`config.mk`:
```
export PLATFORM = ihp-sg13g2
export DESIGN_NAME = frame_sequencer
export DESIGN_NICKNAME = d
export VERILOG_FILES = /design/src/rtl/frame_sequencer.sv
export SDC_FILE = /design/constraint.sdc
export NUM_CORES = 1
export LEC_CHECK = 0
export BUFFER_PORTS_ARGS = -buffer_cell sg13g2_buf_2
export CAP_MARGIN = 20
export CELL_PAD_IN_SITES_DETAIL_PLACEMENT = 1
export CELL_PAD_IN_SITES_GLOBAL_PLACEMENT = 1
export CORE_MARGIN = 17
export CORE_UTILIZATION = 27
export CTS_CLUSTER_DIAMETER = 30
export CTS_CLUSTER_SIZE = 8
export DETAILED_ROUTE_END_ITERATION = 7
export PLACE_DENSITY_LB_ADDON = 0.1
export SLEW_MARGIN = 30
export SYNTH_ARGS = -nofsm -noshare
export SYNTH_HDL_FRONTEND = slang
export SYNTH_SLANG_ARGS = --single-unit
export TNS_END_PERCENT = 20
```
`constraint.sdc`:
```
create_clock -name clk -period 2.7 [get_ports clk]
set_input_delay 0.54 -clock clk [delete_from_list [all_inputs] [get_ports clk]]
set_output_delay 0.54 -clock clk [all_outputs]
set_load 0.02 [all_outputs]
```
`src/rtl/frame_sequencer.sv`:
```
// frame_sequencer: per-frame AXI-Stream controller (header capture, payload
// forwarding, oversize drop, one status record per frame).
// Optional: define FRAME_SEQ_STATS_EN for cnt_frames/cnt_runt/cnt_oversize.
module frame_sequencer #(
  parameter int DATA_WIDTH       = 64,
  parameter int HEADER_BYTES     = 18,
  parameter int MIN_FRAME_BYTES  = 60,
  parameter int MAX_FRAME_BYTES  = 1522,
  localparam int BPB             = DATA_WIDTH / 8,
  localparam int HDR_BEATS       = (HEADER_BYTES + BPB - 1) / BPB,
  localparam int LEN_W           = $clog2(MAX_FRAME_BYTES + BPB) + 1,
  localparam int IDX_W           = $clog2(HDR_BEATS + 1)
) (
  input  logic                  clk,
  input  logic                  rst,
  input  logic                  s_tvalid,
  input  logic [DATA_WIDTH-1:0] s_tdata,
  input  logic [BPB-1:0]        s_tkeep,
  input  logic                  s_tlast,
  output logic                  s_tready,
  output logic                  hdr_we,
  output logic [IDX_W-1:0]      hdr_beat_idx,
  output logic                  header_done,
  output logic                  m_tvalid,
  output logic [DATA_WIDTH-1:0] m_tdata,
  output logic [BPB-1:0]        m_tkeep,
  output logic                  m_tlast,
  input  logic                  m_tready,
  output logic                  stat_valid,
  output logic [LEN_W-1:0]      stat_len,
  output logic                  stat_runt,
  output logic                  stat_oversize
`ifdef FRAME_SEQ_STATS_EN
  ,
  output logic [31:0]           cnt_frames,
  output logic [31:0]           cnt_runt,
  output logic [31:0]           cnt_oversize
`endif
);

  localparam logic [LEN_W-1:0] BPB_LEN  = LEN_W'(BPB);
  localparam logic [LEN_W-1:0] MAX_LEN  = LEN_W'(MAX_FRAME_BYTES);
  localparam logic [LEN_W-1:0] MIN_LEN  = LEN_W'(MIN_FRAME_BYTES);
  localparam logic [IDX_W-1:0] LAST_IDX = IDX_W'(HDR_BEATS - 1);

  typedef enum logic [2:0] {
    ST_IDLE    = 3'd0,
    ST_HEADER  = 3'd1,
    ST_PAYLOAD = 3'd2,
    ST_DROP    = 3'd3,
    ST_STATUS  = 3'd4
  } state_t;

  state_t            state_r;
  state_t            state_nxt;
  logic [LEN_W-1:0]  count_r;
  logic [IDX_W-1:0]  idx_r;
  logic              runt_r;
  logic              oversize_r;
  logic              header_done_r;
  logic [LEN_W-1:0]  add_s;
  logic [LEN_W:0]    sum_s;
  logic [LEN_W-1:0]  next_count_s;
  logic              over_s;
  logic              accept_s;

  function automatic logic [LEN_W-1:0] popcount(input logic [BPB-1:0] keep);
    logic [LEN_W-1:0] c;
    c = '0;
    for (int i = 0; i < BPB; i++) begin
      c = c + LEN_W'(keep[i]);
    end
    return c;
  endfunction

  assign accept_s    = s_tvalid & s_tready;
  assign header_done = header_done_r;

  // Saturating byte count as it would be after accepting the current beat.
  always_comb begin
    if (s_tlast) begin
      add_s = popcount(s_tkeep);
    end else begin
      add_s = BPB_LEN;
    end
    sum_s = {1'b0, count_r} + {1'b0, add_s};
    if (sum_s[LEN_W]) begin
      next_count_s = '1;
    end else begin
      next_count_s = sum_s[LEN_W-1:0];
    end
    over_s = (next_count_s > MAX_LEN);
  end

  // State register.
  always_ff @(posedge clk or posedge rst) begin
    if (rst) begin
      state_r <= ST_IDLE;
    end else begin
      state_r <= state_nxt;
    end
  end

  // Next-state logic.
  always_comb begin
    state_nxt = state_r;
    case (state_r)
      ST_IDLE: begin
        if (accept_s && s_tlast) begin
          state_nxt = ST_STATUS;
        end else if (accept_s) begin
          state_nxt = (HDR_BEATS == 1) ? ST_PAYLOAD : ST_HEADER;
        end else begin
          state_nxt = ST_IDLE;
        end
      end
      ST_HEADER: begin
        if (accept_s && s_tlast) begin
          state_nxt = ST_STATUS;
        end else if (accept_s && (idx_r == LAST_IDX)) begin
          state_nxt = ST_PAYLOAD;
        end else begin
          state_nxt = ST_HEADER;
        end
      end
      ST_PAYLOAD: begin
        if (accept_s && s_tlast) begin
          state_nxt = ST_STATUS;
        end else if (accept_s && over_s) begin
          state_nxt = ST_DROP;
        end else begin
          state_nxt = ST_PAYLOAD;
        end
      end
      ST_DROP: begin
        if (accept_s && s_tlast) begin
          state_nxt = ST_STATUS;
        end else begin
          state_nxt = ST_DROP;
        end
      end
      ST_STATUS: state_nxt = ST_IDLE;
      default:   state_nxt = ST_IDLE;
    endcase
  end

  // Per-frame counters and flags; cleared as the status record is emitted.
  always_ff @(posedge clk or posedge rst) begin
    if (rst) begin
      count_r       <= '0;
      idx_r         <= '0;
      runt_r        <= 1'b0;
      oversize_r    <= 1'b0;
      header_done_r <= 1'b0;
    end else begin
      header_done_r <= 1'b0;
      if (state_r == ST_STATUS) begin
        count_r    <= '0;
        idx_r      <= '0;
        runt_r     <= 1'b0;
        oversize_r <= 1'b0;
      end else if (accept_s) begin
        count_r <= next_count_s;
        case (state_r)
          ST_IDLE: begin
            idx_r <= IDX_W'(1);
            if (s_tlast) begin
              runt_r <= 1'b1;
            end else begin
              header_done_r <= (HDR_BEATS == 1);
            end
          end
          ST_HEADER: begin
            idx_r <= idx_r + IDX_W'(1);
            if (idx_r == LAST_IDX) begin
              header_done_r <= 1'b1;
            end else begin
              runt_r <= s_tlast;
            end
          end
          ST_PAYLOAD: begin
            oversize_r <= over_s;
          end
          default: begin
            oversize_r <= oversize_r;
          end
        endcase
      end else begin
        count_r <= count_r;
      end
    end
  end

  // Output decode; payload is a combinational pass-through.
  always_comb begin
    s_tready      = 1'b0;
    hdr_we        = 1'b0;
    hdr_beat_idx  = '0;
    m_tvalid      = 1'b0;
    m_tdata       = '0;
    m_tkeep       = '0;
    m_tlast       = 1'b0;
    stat_valid    = 1'b0;
    stat_len      = '0;
    stat_runt     = 1'b0;
    stat_oversize = 1'b0;
    case (state_r)
      ST_IDLE, ST_HEADER: begin
        s_tready     = 1'b1;
        hdr_we       = s_tvalid;
        hdr_beat_idx = idx_r;
      end
      ST_PAYLOAD: begin
        s_tready = m_tready;
        m_tvalid = s_tvalid;
        m_tdata  = s_tdata;
        m_tkeep  = s_tkeep;
        m_tlast  = s_tlast | over_s;
      end
      ST_DROP: begin
        s_tready = 1'b1;
      end
      ST_STATUS: begin
        stat_valid    = 1'b1;
        stat_len      = count_r;
        stat_runt     = runt_r | (count_r < MIN_LEN);
        stat_oversize = oversize_r;
      end
      default: begin
        s_tready = 1'b0;
      end
    endcase
  end

`ifdef FRAME_SEQ_STATS_EN
  // Free-running frame statistics, wrapping modulo 2^32.
  always_ff @(posedge clk or posedge rst) begin
    if (rst) begin
      cnt_frames   <= 32'd0;
      cnt_runt     <= 32'd0;
      cnt_oversize <= 32'd0;
    end else if (state_r == ST_STATUS) begin
      cnt_frames   <= cnt_frames + 32'd1;
      cnt_runt     <= cnt_runt + {31'd0, stat_runt};
      cnt_oversize <= cnt_oversize + {31'd0, stat_oversize};
    end else begin
      cnt_frames   <= cnt_frames;
    end
  end
`endif

endmodule

```
`ihp-sg13g2_excerpts/config.mk`:
```
# Excerpt of ihp-sg13g2/config.mk
# A value set with ?= is a default, which the design's own settings replace.
export DONT_USE_CELLS += \
sg13g2_lgcp_1 \
sg13g2_sighold \
sg13g2_slgcp_1 \
sg13g2_dfrbp_2
export MIN_ROUTING_LAYER    ?= Metal2
export MAX_ROUTING_LAYER    ?= Metal5
```
`ihp-sg13g2_excerpts/tech.lef`:
```
# Excerpt of ihp-sg13g2/lef/sg13g2_tech.lef
LAYER Metal2
  TYPE ROUTING ;
  DIRECTION VERTICAL ;
  PITCH 0.48 ;
  WIDTH 0.20 ;
END Metal2
LAYER Metal3
  TYPE ROUTING ;
  DIRECTION HORIZONTAL ;
  PITCH 0.42 ;
  WIDTH 0.20 ;
END Metal3
LAYER Metal4
  TYPE ROUTING ;
  DIRECTION VERTICAL ;
  PITCH 0.48 ;
  WIDTH 0.20 ;
END Metal4
LAYER Metal5
  TYPE ROUTING ;
  DIRECTION HORIZONTAL ;
  PITCH 0.42 ;
  WIDTH 0.20 ;
END Metal5
# Excerpt of ihp-sg13g2/lef/sg13g2_stdcell.lef
SITE CoreSite
  CLASS CORE ;
  SIZE 0.48 BY 3.78 ;
END CoreSite
```
`ihp-sg13g2_excerpts/setRC.tcl`:
```
# Excerpt of ihp-sg13g2/setRC.tcl
# Resistance in kohm and capacitance in pF, per um of wire. Final timing uses extracted values instead.
set_layer_rc -layer Metal2 -resistance 2.53519E-03 -capacitance 1.69121E-04
set_layer_rc -layer Metal3 -resistance 1.54329E-03 -capacitance 1.82832E-04
set_layer_rc -layer Metal4 -resistance 6.31424E-04 -capacitance 1.66454E-04
set_layer_rc -layer Metal5 -resistance 6.84051E-04 -capacitance 8.57431E-05
set_wire_rc -signal -resistance 2.07259E-03 -capacitance 1.73072E-04
set_wire_rc -clock -resistance 2.48603E-03 -capacitance 1.44812E-04
```
`ihp-sg13g2_excerpts/cells.lib`:
```
/* Excerpt of the cell library that the flow read, with its values unchanged. Cells: for some kinds
   of gate, the type with the most total area after synthesis of the first run. Some cells of the
   worst setup path after layout of the first run are included. Some of that path's arcs have their
   delay table, with only the index points near the path's slews and loads. Where several tables fit
   an arc's edges, the slowest sets its delay; tables that set no delay on this path are left out.
   The other tables are samples, cut to their first index points. Other cells, attributes and tables
   are omitted. */
/* ihp-sg13g2/lib/sg13g2_stdcell_typ_1p20V_25C.lib */
library (sg13g2_stdcell_typ_1p20V_25C) {
  delay_model : table_lookup;
  capacitive_load_unit (1,pf);
  leakage_power_unit : "1pW";
  time_unit : "1ns";
  voltage_unit : "1V";
  nom_temperature : 25;
  nom_voltage : 1.2;
  operating_conditions (sg13g2_stdcell_typ_1p20V_25C) {
    process : 1;
    temperature : 25;
    voltage : 1.2;
  }
  lu_table_template (TIMING_DELAY_7x7ds1) {
    variable_1 : input_net_transition;
    variable_2 : total_output_net_capacitance;
  }
  power_lut_template (passive_POWER_7x1ds1) {
    variable_1 : input_transition_time;
  }
  cell (sg13g2_a22oi_1) {
    area : 10.8486;
    pin (Y) {
      direction : "output";
      function : "!((A1*A2)+(B1*B2))";
      timing () {
        related_pin : "A2";
        timing_sense : negative_unate;
        timing_type : combinational;
        when : "(A1 * B1)";
        cell_rise (TIMING_DELAY_7x7ds1) {
          index_1 ("0.0186, 0.0966");
          index_2 ("0.001, 0.0234");
          values ( \
            "0.0613914, 0.19217", \
            "0.0914372, 0.225951" \
          );
        }
      }
    }
    pin (A1) {
      direction : "input";
      capacitance : 0.00310361;
      rise_capacitance : 0.00308057;
      fall_capacitance : 0.00312665;
    }
    pin (A2) {
      direction : "input";
      capacitance : 0.00309569;
      rise_capacitance : 0.00314706;
      fall_capacitance : 0.00304433;
    }
    pin (B1) {
      direction : "input";
      capacitance : 0.00303787;
      rise_capacitance : 0.00317505;
      fall_capacitance : 0.0029007;
    }
    pin (B2) {
      direction : "input";
      capacitance : 0.00301539;
      rise_capacitance : 0.00307879;
      fall_capacitance : 0.002952;
    }
  }
  cell (sg13g2_and2_1) {
    area : 9.072;
    cell_leakage_power : 137.61;
    pin (X) {
      direction : "output";
      function : "(A*B)";
    }
    pin (A) {
      direction : "input";
      capacitance : 0.00254256;
      rise_capacitance : 0.00254437;
      fall_capacitance : 0.00254074;
    }
    pin (B) {
      direction : "input";
      capacitance : 0.00253612;
      rise_capacitance : 0.0025895;
      fall_capacitance : 0.00248274;
    }
  }
  cell (sg13g2_buf_16) {
    area : 45.36;
    pin (X) {
      direction : "output";
      function : "A";
      timing () {
        related_pin : "A";
        timing_sense : positive_unate;
        timing_type : combinational;
        cell_fall (TIMING_DELAY_7x7ds1) {
          index_1 ("0.0186, 0.0966, 0.174");
          index_2 ("0.001, 0.3744, 0.624");
          values ( \
            "0.0631229, 0.12956, 0.165312", \
            "0.100157, 0.167888, 0.203552", \
            "0.124746, 0.194519, 0.230303" \
          );
        }
      }
    }
    pin (A) {
      direction : "input";
      capacitance : 0.0170499;
      rise_capacitance : 0.0173358;
      fall_capacitance : 0.016764;
    }
  }
  cell (sg13g2_dfrbpq_1) {
    area : 48.9888;
    cell_leakage_power : 510.516;
    pin (Q) {
      direction : "output";
      function : "IQ";
    }
    pin (CLK) {
      direction : "input";
      capacitance : 0.00276968;
      rise_capacitance : 0.00296935;
      fall_capacitance : 0.00253673;
      internal_power () {
        rise_power (passive_POWER_7x1ds1) {
          index_1 ("0.0186, 0.0966, 0.174");
          values ( \
            "0.0110468, 0.0106605, 0.0106869" \
          );
        }
      }
    }
    pin (D) {
      direction : "input";
      capacitance : 0.00141962;
      rise_capacitance : 0.00140953;
      fall_capacitance : 0.00142972;
    }
    pin (RESET_B) {
      direction : "input";
      capacitance : 0.00508666;
      rise_capacitance : 0.00509659;
      fall_capacitance : 0.00507838;
    }
    ff (IQ,IQN) {
      clear : "RESET_B'";
      clocked_on : "CLK";
      next_state : "D";
    }
  }
  cell (sg13g2_mux2_2) {
    area : 19.9584;
    pin (X) {
      direction : "output";
      function : "(!S*A0)+(S*A1)";
      timing () {
        related_pin : "S";
        timing_sense : negative_unate;
        timing_type : combinational;
        when : "(A0 * !A1)";
        cell_fall (TIMING_DELAY_7x7ds1) {
          index_1 ("0.0966, 0.174, 0.3294");
          index_2 ("0.001, 0.0468");
          values ( \
            "0.193317, 0.272163", \
            "0.214624, 0.293276", \
            "0.245266, 0.323874" \
          );
        }
      }
    }
    pin (A0) {
      direction : "input";
      capacitance : 0.00277208;
      rise_capacitance : 0.00281155;
      fall_capacitance : 0.0027326;
    }
    pin (A1) {
      direction : "input";
      capacitance : 0.00287527;
      rise_capacitance : 0.00291488;
      fall_capacitance : 0.00283566;
    }
    pin (S) {
      direction : "input";
      capacitance : 0.00504218;
      rise_capacitance : 0.0050886;
      fall_capacitance : 0.00499575;
    }
  }
  cell (sg13g2_nor2_1) {
    area : 7.2576;
    cell_leakage_power : 82.9235;
    pin (Y) {
      direction : "output";
      function : "!(A+B)";
    }
    pin (A) {
      direction : "input";
      capacitance : 0.00304068;
      rise_capacitance : 0.00301218;
      fall_capacitance : 0.00306918;
    }
    pin (B) {
      direction : "input";
      capacitance : 0.00291906;
      rise_capacitance : 0.00299277;
      fall_capacitance : 0.00284534;
    }
  }
  cell (sg13g2_o21ai_1) {
    area : 9.072;
    pin (Y) {
      direction : "output";
      function : "!((A1+A2)*B1)";
      timing () {
        related_pin : "A2";
        timing_sense : negative_unate;
        timing_type : combinational;
        cell_fall (TIMING_DELAY_7x7ds1) {
          index_1 ("0.0186, 0.0966");
          index_2 ("0.001, 0.0234");
          values ( \
            "0.0393224, 0.133673", \
            "0.0625656, 0.168741" \
          );
        }
      }
    }
    pin (A1) {
      direction : "input";
      capacitance : 0.00337155;
      rise_capacitance : 0.00346418;
      fall_capacitance : 0.00327892;
    }
    pin (A2) {
      direction : "input";
      capacitance : 0.0033406;
      rise_capacitance : 0.00352754;
      fall_capacitance : 0.00315366;
    }
    pin (B1) {
      direction : "input";
      capacitance : 0.00320963;
      rise_capacitance : 0.00329962;
      fall_capacitance : 0.00311964;
    }
  }
  cell (sg13g2_or2_2) {
    area : 10.8864;
    pin (X) {
      direction : "output";
      function : "(A+B)";
      timing () {
        related_pin : "B";
        timing_sense : positive_unate;
        timing_type : combinational;
        cell_fall (TIMING_DELAY_7x7ds1) {
          index_1 ("0.0186, 0.0966, 0.174");
          index_2 ("0.001, 0.0468, 0.078");
          values ( \
            "0.114227, 0.192783, 0.230313", \
            "0.148559, 0.22736, 0.2652", \
            "0.176515, 0.256731, 0.294816" \
          );
        }
      }
    }
    pin (A) {
      direction : "input";
      capacitance : 0.00245609;
      rise_capacitance : 0.00244437;
      fall_capacitance : 0.00246782;
    }
    pin (B) {
      direction : "input";
      capacitance : 0.00228363;
      rise_capacitance : 0.00233603;
      fall_capacitance : 0.00223122;
    }
  }
  cell (sg13g2_xor2_1) {
    area : 14.5152;
    pin (X) {
      direction : "output";
      function : "(A^B)";
      timing () {
        related_pin : "A";
        timing_sense : positive_unate;
        timing_type : combinational;
        when : "!B";
        cell_fall (TIMING_DELAY_7x7ds1) {
          index_1 ("0.0186, 0.0966, 0.174");
          index_2 ("0.001, 0.0234");
          values ( \
            "0.0876569, 0.14919", \
            "0.116582, 0.179129", \
            "0.136023, 0.200303" \
          );
        }
      }
    }
    pin (A) {
      direction : "input";
      capacitance : 0.00574527;
      rise_capacitance : 0.00581365;
      fall_capacitance : 0.00567688;
    }
    pin (B) {
      direction : "input";
      capacitance : 0.00513561;
      rise_capacitance : 0.00521677;
      fall_capacitance : 0.00505445;
    }
  }
}
```
Word-level counts from Yosys, hierarchy flattened --
Index checks and enable logic that the tools add are counted.
Storage, ports and cells: memories 0, bits in writable memories 0, flip-flop bits (word level) 20, memory bits (read-only) 0, latch bits 0
Operators by class: multiplexer cells 38, bitwise logic cells 3, $lt $le $gt $ge 2, reduce and logical (&&, ||, !) cells 12, shift-type cells 0, div/mod/pow operators 0, add/subtract/negate cells 9, equality and inequality tests 7, multiply operators 0
Operators with widths (count):
- $mux 64 | 1
- $mux 12 | 4
- $mux 1 | 19
- $mux 8 | 2
- $add 12x12->13 | 1
- $gt 12x11->1 const B | 1
- $lt 12x6->1 const B | 1
- $mux 3 | 4
- $pmux 3 s4 | 1
- $add 7x1->8 | 1
- $mux 2 | 4
- $add 6x1->7 | 1
- $add 5x1->6 | 1
- $eq 3x2->1 const B | 2
- $ne 3x3->1 const B | 2
- $add 4x1->5 | 1
- $add 3x1->4 | 1
- $pmux 1 s2 | 2
- $pmux 2 s2 | 1
- $reduce_and 2->1 | 2
- $reduce_and 4->1 | 1
- $reduce_bool 2->1 | 2
- $add 2x1->3 | 1
- $eq 3x1->1 const B | 1
- other kinds (11) | 14

Depth between registers and ports, before layout --
Gate-level depths: netlist of the first run.
word-level depth 15, depth in mapped cells 12, mapped depth without buffers 12

Worst setup path after synthesis of the first run --
OpenSTA, ideal clock, no wires.
kind input-to-output, from in s_tkeep[0], to out m_tlast, required time 2.160 ns, data arrival time 2.206 ns, path slack -0.046 ns, path buffers 0, stages 12, path through xor2_1 > xor2_1 > xnor2_1 > mux2_2 > and3_1 > o21ai_1 > a21oi_2 > a221oi_1 > nand2b_1 > a21oi_1 > a21oi_2 > a21oi_1
Between the ends: cells in the longest elaborated chain, start to end 13
RTL lines:
- start, declared | RTL line 18 | input logic [BPB-1:0] s_tkeep,
- $add 1x1->2 | RTL line 71 | c = c + LEN_W'(keep[i]);
- $add 2x1->3 | RTL line 71
- $add 3x1->4 | RTL line 71
- $add 4x1->5 | RTL line 71
- $add 5x1->6 | RTL line 71
- $add 6x1->7 | RTL line 71
- $add 7x1->8 | RTL line 71
- $mux 8 | RTL line 81 | if (s_tlast) begin
- $add 12x12->13 | RTL line 86 | sum_s = {1'b0, count_r} + {1'b0, add_s};
- $mux 12 | RTL line 87 | if (sum_s[LEN_W]) begin
- $gt 12x11->1 | RTL line 92 | over_s = (next_count_s > MAX_LEN);
- $or 1x1->1 | RTL line 218 | m_tlast = s_tlast | over_s;
- $mux 1 | RTL line 207 | case (state_r)
- end, declared | RTL line 27 | output logic m_tlast,
Every way passes these cells.

Worst setup path in the final report of the first run --
Ends and elaborated chain as after synthesis.

The excerpt's cells in the synthesized netlist of the first run --
Instances and area:
- dfrbpq_1 | count 20, area 979.8 µm²
- and2_1 | count 89, area 807.4 µm²
- nor2_1 | count 32, area 232.2 µm²
- o21ai_1 | count 17, area 154.2 µm²
- xor2_1 | count 3, area 43.5 µm²
- a22oi_1 | count 4, area 43.4 µm²
- mux2_2 | count 2, area 39.9 µm²
- or2_2 | count 1, area 10.9 µm²
- other types (28) | count 151, area 1520.5 µm²
- total | count 319, area 3831.9 µm²

Cell delays on the worst setup path of the routed design of the first run --
Extracted parasitics: loads include the wires, and delays are computed at the effective capacitance, not at the whole load.
Launch: kind input-to-output, arrival at the input port 0.5400 ns
Arcs:
- buf_16 | arc A to X, edges fall to fall, wire delay to the input 0.0004 ns, input transition 0.0008 ns, load 0.0155 pF, arc delay 0.0572 ns, arrival at the output 0.5976 ns
- xor2_1 | arc A to X, edges fall to fall, wire delay to the input 0.0003 ns, input transition 0.0183 ns, load 0.0117 pF, arc delay 0.1168 ns, arrival at the output 0.7148 ns
- buf_1 | arc A to X, edges fall to fall, wire delay to the input 0.0001 ns, input transition 0.0834 ns, load 0.0065 pF, arc delay 0.0938 ns, arrival at the output 0.8087 ns
- or2_2 | arc B to X, edges fall to fall, wire delay to the input 0.0000 ns, input transition 0.0311 ns, load 0.0031 pF, arc delay 0.1234 ns, arrival at the output 0.9321 ns
- mux2_1 | arc A1 to X, edges fall to fall, wire delay to the input 0.0000 ns, input transition 0.0333 ns, load 0.0133 pF, arc delay 0.1440 ns, arrival at the output 1.0761 ns
- a22oi_1 | arc A1 to Y, edges fall to rise, wire delay to the input 0.0002 ns, input transition 0.0640 ns, load 0.0184 pF, arc delay 0.1750 ns, arrival at the output 1.2513 ns
- and3_2 | arc C to X, edges rise to rise, wire delay to the input 0.0002 ns, input transition 0.1856 ns, load 0.0143 pF, arc delay 0.2068 ns, arrival at the output 1.4583 ns
- o21ai_1 | arc A2 to Y, edges rise to fall, wire delay to the input 0.0002 ns, input transition 0.0553 ns, load 0.0070 pF, arc delay 0.0772 ns, arrival at the output 1.5357 ns
- a21oi_2 | arc A1 to Y, edges fall to rise, wire delay to the input 0.0000 ns, input transition 0.0642 ns, load 0.0180 pF, arc delay 0.1090 ns, arrival at the output 1.6447 ns
- mux2_2 | arc S to X, edges rise to fall, wire delay to the input 0.0002 ns, input transition 0.0992 ns, load 0.0047 pF, arc delay 0.2004 ns, arrival at the output 1.8453 ns
- a22oi_1 | arc A2 to Y, edges fall to rise, wire delay to the input 0.0000 ns, input transition 0.0396 ns, load 0.0156 pF, arc delay 0.1552 ns, arrival at the output 2.0005 ns
- a21oi_2 | arc A2 to Y, edges rise to fall, wire delay to the input 0.0002 ns, input transition 0.1645 ns, load 0.0084 pF, arc delay 0.1036 ns, arrival at the output 2.1044 ns
- a21oi_2 | arc A1 to Y, edges fall to rise, wire delay to the input 0.0001 ns, input transition 0.0590 ns, load 0.0127 pF, arc delay 0.0911 ns, arrival at the output 2.1956 ns
- a21oi_2 | arc A1 to Y, edges rise to fall, wire delay to the input 0.0002 ns, input transition 0.0843 ns, load 0.0098 pF, arc delay 0.0805 ns, arrival at the output 2.2763 ns
- buf_8 | arc A to X, edges fall to fall, wire delay to the input 0.0001 ns, input transition 0.0568 ns, load 0.0260 pF, arc delay 0.0899 ns, arrival at the output 2.3663 ns
At the end point: data arrival time 2.3669 ns, required time 2.1600 ns, path slack -0.2069 ns

==> flow_summary_export.csv, run 1 <==
group,metric,value,unit
run_status,status,"finished, violations left",
run_status,violations,"setup timing",
hold_path,hp-class,"register to register",
global_routing,grt_pass1_wl,22200,um
timing,min_period_over_period,1.08,
logic_synthesis,yosys_warnings,1,
worst_setup_path,criticalPathCategory,"primary input to output port",
die,die_w,153,um
detailed_routing,first_pass_iters,4,
timing,worst_slew_pin_slew,0.249,ns
clock_network,clk_root_buffer_cell,"buf_4",
die,rows,31,
global_routing,grt_pass1_vias,3234,
worst_setup_path,critical_path.slowest_cell,"and3_2",
logic_synthesis,synth_fp_nets,396,
timing,setup_viol,9,
detailed_routing,wl_per_cell,25.3,um
power_and_ir_drop,p_leak,461,nW
logic_synthesis,synthMuxAreaShare,0.0199,
worst_setup_path,rr_startpoint,"count_r[0]$_DFFE_PP0P_",
logic_synthesis,synth_top_area_share,0.256,
die,well_tap_count,0,
detailed_routing,drt-metal2-wl,7760,um
die,io_pins,171,
timing,post-route-min-period,2.91,ns
global_routing,globalRouteOverflowTotal,0,
worst_setup_path,startpoint,"s_tkeep[0]",
clock_network,clockBufferDepth,2,
worst_setup_path,r2r_end,"state_r[0]$_DFF_PP0_",
detailed_routing,drcViolationCount,0,
timing,slew_violations,0,
logic_synthesis,avgSynthCellArea,12.0,um^2
detailed_routing,vias,2897,
place,placed_cells,539,
worst_setup_path,reg2regPathDepth,18,
global_routing,grt_max_degree,9,
timing,maxSlewHeadroom,0.901,
timing,rsz0062_at_grt,"true",
clock_network,htree_levels,2,
worst_setup_path,cpMostUsedCell,"a21oi_2",
logic_synthesis,synth_simple_gate_area_frac,0.459,
worst_setup_path,startpoint_type,"primary input",
worst_setup_path,arrival,2.37,ns
worst_setup_path,critical_path.max_stage_delay,0.21,ns
logic_synthesis,yosysTopAreaCell,"dfrbpq_1",
layout,drive_above_1_share,0.369,
worst_setup_path,end_kind,"output port",
logic_synthesis,synthTopCellsByArea,"dfrbpq_1 (26%), and2_1 (21%), nor2_1 (6.1%), a21oi_1 (5.2%), nand2_1 (4.4%)",
die,start_util,0.276,
worst_setup_path,crit_end,"m_tlast",
layout,final_cell_count_no_fill,569,
layout,synthToLayoutAreaGrowth,59.3,%
clock_network,clk_latency,0.19,ns
clock_network,cts_made_buffers,5,
worst_setup_path,regToRegSetupSlack,0.74,ns
clock_network,cts_tree,"built",
logic_synthesis,synth_area,3830,um^2
clock_network,clkTransAtPathRegs,0.04,ns
clock_network,cts.sinks,20,
logic_synthesis,synth_comb_area_leader,"simple AND/OR/NAND/NOR gates",
layout,fillers,1122,
layout,fin_nets,648,
detailed_routing,drt-total-wl,14400,um
logic_synthesis,synth_compound_area_frac,0.164,
layout,final_cell_mix,"buf_2 (178), and2_1 (89), buf_1 (77)",
logic_synthesis,syn_inst,319,
power_and_ir_drop,power-per-cell-area,183,nW/um^2
timing,drv_fanout,0,
global_routing,grt_use_total,0.0821,
layout,final_util,0.439,
logic_synthesis,ys_ff_latch,20,
timing,max_freq,344,MHz
die,fp.dieH,153,um
place,hpwl,12300,um
place,gp_congestion,0.645,
die,die-area,23400,um^2
logic_synthesis,synth_xor_area_frac,0.0417,
global_routing,antenna_found_initial,0,
detailed_routing,postRouteAntennaNets,0,
worst_setup_path,worstPathCellList,"buf_16 > xor2_1 > buf_1 > or2_2 > mux2_1 > a22oi_1 > and3_2 > o21ai_1 > a21oi_2 > mux2_2 > a22oi_1 > a21oi_2 > a21oi_2 > a21oi_2 > buf_8",
power_and_ir_drop,vdd.ir_drop.worst,0.00378,V
timing,finalClockSkew,0.00172,ns
place,io_buffers,170,
detailed_routing,route.metal3.wl,6530,um
job,drv_cap,0,
timing,fin_ws,-0.207,ns
die,coreArea,13900,um^2
detailed_routing,avgViaCountPerCell,5.09,
layout,multi_input_area,2650,um^2
worst_setup_path,critPathRequiredTime,2.16,ns
layout,final_common_cell,"buf_2",
logic_synthesis,synth_cell_type_count,36,
layout,antenna_cells,0,
layout,seq_area,980,um^2
worst_setup_path,path_max_fanout,4,
detailed_routing,dr.first_iter.drc_count,133,
timing,timing.final.hold_violations,0,
detailed_routing,dr_wl_metal4,83,um
logic_synthesis,ys_seq_area_frac,0.256,
## worst min path at each step
stage | cells after the start | end | startpoint
4_1_cts | 2 | runt_r$_DFFE_PP0P_ | runt_r$_DFFE_PP0P_
2_1_floorplan | 2 | runt_r$_DFFE_PP0P_ | runt_r$_DFFE_PP0P_
3_5_place_dp | 2 | runt_r$_DFFE_PP0P_ | runt_r$_DFFE_PP0P_
6_report | 2 | runt_r$_DFFE_PP0P_ | runt_r$_DFFE_PP0P_
3_3_place_gp | 2 | runt_r$_DFFE_PP0P_ | runt_r$_DFFE_PP0P_
5_1_grt | 2 | oversize_r$_DFFE_PP0P_ | oversize_r$_DFFE_PP0P_
## logic make-up (layout without fill, tap and decap cells)
| kind of cell | count (synthesis) | after routing |
|---|---|---|
| buffers and inverters | 30 | 280 |
| multiplexers | 4 | 4 |
| AND/OR/NAND/NOR | 195 | 195 |
| AO/OA/AOI/OAI | 59 | 59 |
| flip-flops | 20 | 20 |
| XOR/XNOR | 11 | 11 |
## registers in the layout (all words and copies together), names as in the netlist
name,cells
header_done,1
idx_r,2
state_r,3
oversize_r,1
count_r,12
runt_r,1
## cells in the mapped netlist, drive strengths merged
library cell,count
and2,89
nor2,33
a21oi,27
nand2,25
dfrbpq,20
o21ai,17
inv,16
buf,14
a221oi,10
nor3,9
xnor2,8
nand3,7
nand2b,6
a22oi,4
and3,4
and4,4
mux2,4
nand3b,4
or3,4
nor4,3
or2,3
xor2,3
nor2b,2
a21o,1
nand4,1
or4,1
## timing repair
item,CTS,global route
pin swaps,16,11
gates resized for setup,11,9
setup buffers,23,5
endpoints found under the setup margin,1,9
hold buffers,0,0
## metal layers
metal | global-route usage | up-vias | share of wire
Metal1 | - | 1587 | -
Metal5 | 0 | - | 0
Metal2 | 0.205 | 1292 | 0.54
Metal4 | 0 | 0 | 0.0058
Metal3 | 0.132 | 18 | 0.45
## report_power, final
group	total [W]	internal, W	switching [W]
Clock	0.000136	0.0000681	0.0000674
Sequential	0.000537	0.000486	0.0000505
Combinational	0.000443	0.000209	0.000234
Total	0.00112	0.000763	0.000352
## stage by stage
| stage | worst slack [ns] | power [W] | instance area [um^2] | TNS (ns) | hold slack [ns] |
|---|---|---|---|---|---|
| 3_3_place_gp | -0.201 | 0.000953 | 5710 | -0.201 | 0.286 |
| 2_1_floorplan | 0.00757 | 0.000784 | 3840 | 0 | 0.264 |
| 5_1_grt | -0.365 | 0.00119 | 6110 | -2.51 | 0.329 |
| 4_1_cts | -0.248 | 0.00111 | 6060 | -1.47 | 0.307 |
| 3_5_place_dp | -0.284 | 0.000966 | 5710 | -0.284 | 0.294 |
| 6_report | -0.207 | 0.00112 | 6110 | -0.867 | 0.297 |
## critical path, delay by kind of cell
family | cells | cell delay, ns
compound gates | 7 | 0.80
xor+xnor | 1 | 0.12
buf+inv | 3 | 0.24
mux | 2 | 0.34
simple gates | 2 | 0.33
## area by class of cell
| cell class | count | share of cell area |
|---|---|---|
| multi-input cells | 269 | 0.434 |
| inverters | 16 | 0.0146 |
| flip-flops and latches | 20 | 0.160 |
| clock buffers | 5 | 0.0119 |
| repair buffers | 259 | 0.379 |
(Power assumes the default switching activity.)
==> run 2, diff against run 1 <==
Settings changed: REMOVE_ABC_BUFFERS set to 1.
==> run 2 against run 1 <==
  * The run still ends with setup timing unresolved
  * Die area unchanged
  * Worst setup slack worse by 0.10 ns
  * Combinational power increased by 3%
  * Clock skew up 0.0033 ns
  * Register-to-register slack lost 0.03 ns
  * Largest power group unchanged
==> flow_summary_export.csv, run 2 (synthesized netlist as in run 1, its figures left out) <==
group,metric,value,unit
run_status,violations,"setup timing",
global_routing,use_metal3,0.134,
layout,drive_above_1_share,0.356,
detailed_routing,drcViolationCount,0,
clock_network,cts_made_buffers,5,
hold_path,hp-class,"register to register",
run_status,status,"finished, violations left",
timing,maxSlewHeadroom,0.891,
timing,finalClockSkew,0.00498,ns
layout,fillers,1114,
die,coreArea,13900,um^2
power_and_ir_drop,p_leak,462,nW
clock_network,clkTransAtPathRegs,0.04,ns
place,io_buffers,170,
worst_setup_path,end_kind,"output port",
power_and_ir_drop,p_seq_frac,0.475,
worst_setup_path,path_max_fanout,4,
worst_setup_path,cpMostUsedCell,"a21oi_2",
power_and_ir_drop,pwr-share-comb,0.405,
place,gp_congestion,0.628,
timing,worst_slew_pin_slew,0.274,ns
detailed_routing,avgViaCountPerCell,5.31,
clock_network,cts.sinks,20,
layout,stdcell_area,6090,um^2
global_routing,grt_max_degree,9,
worst_setup_path,critPathRequiredTime,2.16,ns
timing,rsz0062_at_grt,"true",
power_and_ir_drop,clockPowerShare,0.120,
timing,max_freq,332,MHz
global_routing,antenna_found_initial,0,
layout,seq_area,980,um^2
worst_setup_path,critical_path.slowest_cell,"mux2_2",
timing,min_period_over_period,1.11,
place,post_dp_cell_area,5660,um^2
layout,largest-register,"count_r",
clock_network,cts_tree,"built",
detailed_routing,drt-total-wl,14500,um
die,die-area,23400,um^2
clock_network,htree_levels,2,
global_routing,metal2_usage,0.198,
layout,multi_input_area,2650,um^2
timing,timing.final.hold_violations,0,
die,die_w,153,um
clock_network,clk_root_buffer_cell,"buf_4",
global_routing,grtUsagemetal4,0,
timing,fin_ws,-0.308,ns
timing,drv_fanout,0,
global_routing,grt_pass1_vias,3158,
die,well_tap_count,0,
detailed_routing,first_pass_iters,4,
worst_setup_path,startpoint_type,"primary input",
layout,final_common_cell,"buf_2",
timing,post-route-min-period,3.01,ns
die,io_pins,171,
timing,final.setup.tns,-0.711,ns
global_routing,globalRouteOverflowTotal,0,
detailed_routing,dr.first_iter.drc_count,136,
job,drv_cap,0,
layout,fin_nets,643,
global_routing,gr-max-usage-layer,"Metal2",
timing,fin_hold_ws,0.309,ns
detailed_routing,postRouteAntennaNets,0,
layout,antenna_cells,0,
die,start_util,0.276,
power_and_ir_drop,swShare,0.315,
power_and_ir_drop,power-per-cell-area,185,nW/um^2
clock_network,clk_latency,0.19,ns
timing,setup_viol,3,
global_routing,grt_pass1_wl,21900,um
clock_network,clockBufferDepth,2,
die,fp.dieH,153,um
timing,slew_violations,0,
global_routing,grt_use_total,0.0811,
layout,largest_register_ffs,12,
layout,largestRegisters,"count_r (12), state_r (3), idx_r (2)",
place,hpwl,12100,um
detailed_routing,vias,2996,
worst_setup_path,critical_path.max_stage_delay,0.20,ns
detailed_routing,wl_per_cell,25.6,um
power_and_ir_drop,switchingPower,0.000354,W
worst_setup_path,arrival,2.47,ns
layout,synthToLayoutAreaGrowth,58.9,%
worst_setup_path,worstPathCellList,"buf_16 > xnor2_1 > xor2_1 > xnor2_1 > buf_1 > mux2_2 > and3_1 > o21ai_1 > a21oi_2 > a221oi_1 > buf_2 > or2_1 > a21oi_2 > a21oi_2 > buf_2 > a21oi_2 > buf_8",
die,rows,31,
place,place_ws,-0.338,ns
clock_network,cts_hold_buffers,0,
power_and_ir_drop,power.internal,0.000769,W
worst_setup_path,criticalPathCategory,"primary input to output port",
layout,final_cell_mix,"buf_2 (170), and2_1 (89), buf_1 (79)",
power_and_ir_drop,vdd.ir_drop.worst,0.00575,V
run 2: cell count changes in the layout (fill, tap and decap cells not counted):
| cell | change |
|---|---|
| and3_2 | -1 |
| buf_16 | +1 |
| nand2_1 | +1 |
| nand2_2 | -1 |
| buf_2 | -8 |
| and3_1 | +1 |
| buf_1 | +2 |
run 2: final timing paths:
path	slack, ns	to	depth (start not counted)	startpoint
max	-0.31	m_tlast	17	s_tkeep[5]
min	0.31	oversize_r$_DFFE_PP0P_	2	oversize_r$_DFFE_PP0P_
max reg2reg	0.71	oversize_r$_DFFE_PP0P_	20	count_r[0]$_DFFE_PP0P_
min reg2reg	0.31	oversize_r$_DFFE_PP0P_	2	oversize_r$_DFFE_PP0P_
max in group asynchronous	1.73	count_r[0]$_DFFE_PP0P_	3	rst
min in group asynchronous	0.66	count_r[11]$_DFFE_PP0P_	2	rst
run 2: metrics by stage:
step,cells,total power (W),util
6_report,564,0.00112,0.438
5_1_grt,564,0.00120,0.438
2_1_floorplan,305,0.000774,-
3_3_place_gp,533,0.000949,0.407
3_5_place_dp,533,0.000960,0.407
4_1_cts,559,0.00112,0.433
run 2: cell type report:
cell class | count | area share
multi-input cells | 269 | 0.435
clock buffers | 5 | 0.0119
inverters | 16 | 0.0146
repair buffers | 254 | 0.378
flip-flops and latches | 20 | 0.161
run 2: power by group through the flow:
stage	registers (W)	clock network, W	logic [W]
2_1_floorplan	0.000531	0	0.000243
3_3_place_gp	0.000538	0	0.000411
3_5_place_dp	0.000539	0	0.000421
4_1_cts	0.000535	0.000137	0.000445
5_1_grt	0.000543	0.000151	0.000504
6_report	0.000534	0.000135	0.000455
run 2: per-layer routing:
metal / up-vias / wire length [um]
Metal5: - / 0
Metal4: 0 / 100
Metal3: 29 / 6760
Metal2: 1391 / 7600
Metal1: 1576 / -
run 2: repair_timing:
item / 4_1_cts / 5_1_grt
endpoints found under the setup margin: 1 / 9
setup buffers: 21 / 6
pin swaps: 15 / 10
resized for setup: 12 / 5
cloned: 0 / 0
run 2: worst max-delay path, delay by kind of cell:
kind	cells	cell delay, ns
buffers and inverters	5	0.48
and+or+nand+nor	2	0.21
xor gates and xnor gates	3	0.42
muxes	1	0.20
AOI/OAI and AO/OA	6	0.61
==> run 3, diff against run 2 <==
==> constraint.sdc (replaced) <==
create_clock -name clk -period 2.7 [get_ports clk]
set_input_delay 0.675 -clock clk [delete_from_list [all_inputs] [get_ports clk]]
set_output_delay 0.675 -clock clk [all_outputs]
set_load 0.02 [all_outputs]
==> run 3 against run 2 <==
  * The run still ends with setup timing unresolved
  * Via count increased by 2.1%
  * Design area increased by 3.2%
  * Utilization increased by 1.4 points
  * Routed wire length increased by 2.9%
  * Critical path type unchanged
  * Critical endpoint unchanged
==> flow_summary_export.csv, run 3 (synthesized netlist as in run 1, its figures left out) <==
group,metric,value,unit
layout,fin_nets,669,
place,io_buffers,170,
timing,worst_slew_pin_slew,0.318,ns
place,gp_congestion,0.655,
clock_network,cts_tree,"built",
clock_network,cts_hold_buffers,0,
layout,final_common_cell,"buf_2",
die,rows,31,
layout,antenna_cells,0,
global_routing,grt_pass1_wl,22600,um
place,place_ws,-0.559,ns
detailed_routing,wl_per_cell,25.2,um
clock_network,clk_latency,0.19,ns
power_and_ir_drop,power.internal,0.000803,W
detailed_routing,avgViaCountPerCell,5.18,
layout,largest_register_ffs,12,
layout,largestRegisters,"count_r (12), state_r (3), idx_r (2)",
layout,synthToLayoutAreaGrowth,64.0,%
power_and_ir_drop,power-per-cell-area,189,nW/um^2
clock_network,cts_made_buffers,5,
clock_network,clkTransAtPathRegs,0.05,ns
detailed_routing,drt-total-wl,14900,um
run_status,status,"finished, violations left",
clock_network,clockBufferDepth,2,
detailed_routing,vias,3058,
die,coreArea,13900,um^2
timing,setup_viol,9,
layout,stdcell_area,6280,um^2
timing,slew_violations,0,
power_and_ir_drop,pwr-share-comb,0.435,
power_and_ir_drop,switchingPower,0.000383,W
die,die_w,153,um
power_and_ir_drop,p_leak,445,nW
timing,max_freq,299,MHz
place,post_dp_cell_area,5700,um^2
timing,finalClockSkew,0.00545,ns
timing,timing.final.hold_violations,0,
detailed_routing,dr.first_iter.drc_count,119,
clock_network,htree_levels,2,
timing,min_period_over_period,1.24,
global_routing,grt_max_degree,9,
clock_network,clk_root_buffer_cell,"buf_4",
global_routing,antenna_found_initial,0,
die,io_pins,171,
die,fp.dieH,153,um
timing,post-route-min-period,3.34,ns
die,start_util,0.276,
hold_path,hp-class,"register to register",
place,hpwl,12000,um
timing,maxSlewHeadroom,0.873,
run_status,violations,"setup timing",
layout,drive_above_1_share,0.356,
detailed_routing,drcViolationCount,0,
timing,fin_ws,-0.639,ns
global_routing,globalRouteOverflowTotal,0,
power_and_ir_drop,p_seq_frac,0.450,
global_routing,grt_use_total,0.0833,
worst_setup_path,startpoint_type,"primary input",
detailed_routing,first_pass_iters,4,
worst_setup_path,arrival,2.66,ns
die,die-area,23400,um^2
worst_setup_path,end_kind,"output port",
timing,rsz0062_at_grt,"true",
power_and_ir_drop,vdd.ir_drop.worst,0.00333,V
timing,final.setup.tns,-4.58,ns
power_and_ir_drop,swShare,0.323,
layout,final_cell_mix,"buf_2 (175), buf_1 (100), and2_1 (89)",
detailed_routing,postRouteAntennaNets,0,
worst_setup_path,path_max_fanout,4,
die,well_tap_count,0,
power_and_ir_drop,clockPowerShare,0.115,
worst_setup_path,critPathRequiredTime,2.03,ns
worst_setup_path,criticalPathCategory,"primary input to output port",
global_routing,grt_pass1_vias,3294,
clock_network,cts.sinks,20,
timing,drv_fanout,0,
layout,largest-register,"count_r",
job,drv_cap,0,
layout,fillers,1123,
layout,final_util,0.452,
-- run 3: changes by cell type in the layout (fill, tap and decap cells not counted), sizes merged --
cell / change
buf: +26
-- run 3: final cells by class --
class                      count  area, um^2  share of cell area
sequential                    20         980               0.156
multi-input combinational    269        2670               0.424
timing repair buffer         280        2470               0.394
clock buffer                   5        72.6              0.0116
inverter                      16        88.9              0.0141
-- run 3: metrics by stage --
stage                     power (W)  hold WS (ns)  instances
after floorplan            0.000774         0.264        305
after global placement     0.000952         0.296        538
after detailed placement   0.000960         0.293        538
after CTS                   0.00115         0.305        580
after global routing        0.00126         0.330        590
final                       0.00119         0.306        590
-- run 3: worst max-delay path, cell delays in order --
cell and delay (ns):
buf_16 0.05, xor2_1 0.14, xor2_1 0.15, xnor2_1 0.13
buf_2 0.12, mux2_2 0.19, buf_1 0.08, a21oi_2 0.09
o21ai_1 0.09, a21oi_2 0.12, mux2_2 0.20, a22oi_1 0.13
buf_1 0.11, a21oi_2 0.06, a21oi_2 0.08, buf_2 0.09
a21oi_2 0.06, buf_8 0.09
-- run 3: what timing repair did --
item | in CTS | in global routing
gates resized for setup | 12 | 8
cloned | 0 | 0
setup buffers | 37 | 15
setup endpoints to repair | 1 | 13
pin swaps | 21 | 20
-- run 3: final timing paths --
path,from,endpoint,slack (ns),depth (start not counted)
max in group asynchronous,rst,count_r[4]$_DFFE_PP0P_,1.60,3
max reg2reg,count_r[0]$_DFFE_PP0P_,count_r[4]$_DFFE_PP0P_,0.53,19
max,s_tkeep[1],m_tlast,-0.64,18
min reg2reg,oversize_r$_DFFE_PP0P_,oversize_r$_DFFE_PP0P_,0.31,2
min in group asynchronous,rst,count_r[11]$_DFFE_PP0P_,0.79,2
min,oversize_r$_DFFE_PP0P_,oversize_r$_DFFE_PP0P_,0.31,2
-- run 3: per-layer routing --
layer	GRT usage	routed length (um)
Metal5	0	0
Metal3	0.137	6890
Metal4	0	240
Metal2	0.204	7750
-- run 3: power by group through the flow --
| stage | combinational (W) | clock [W] | sequential, W |
|---|---|---|---|
| 2_1_floorplan | 0.000243 | 0 | 0.000531 |
| 3_3_place_gp | 0.000414 | 0 | 0.000538 |
| 3_5_place_dp | 0.000422 | 0 | 0.000539 |
| 4_1_cts | 0.000483 | 0.000137 | 0.000534 |
| 5_1_grt | 0.000572 | 0.000148 | 0.000543 |
| 6_report | 0.000516 | 0.000136 | 0.000534 |
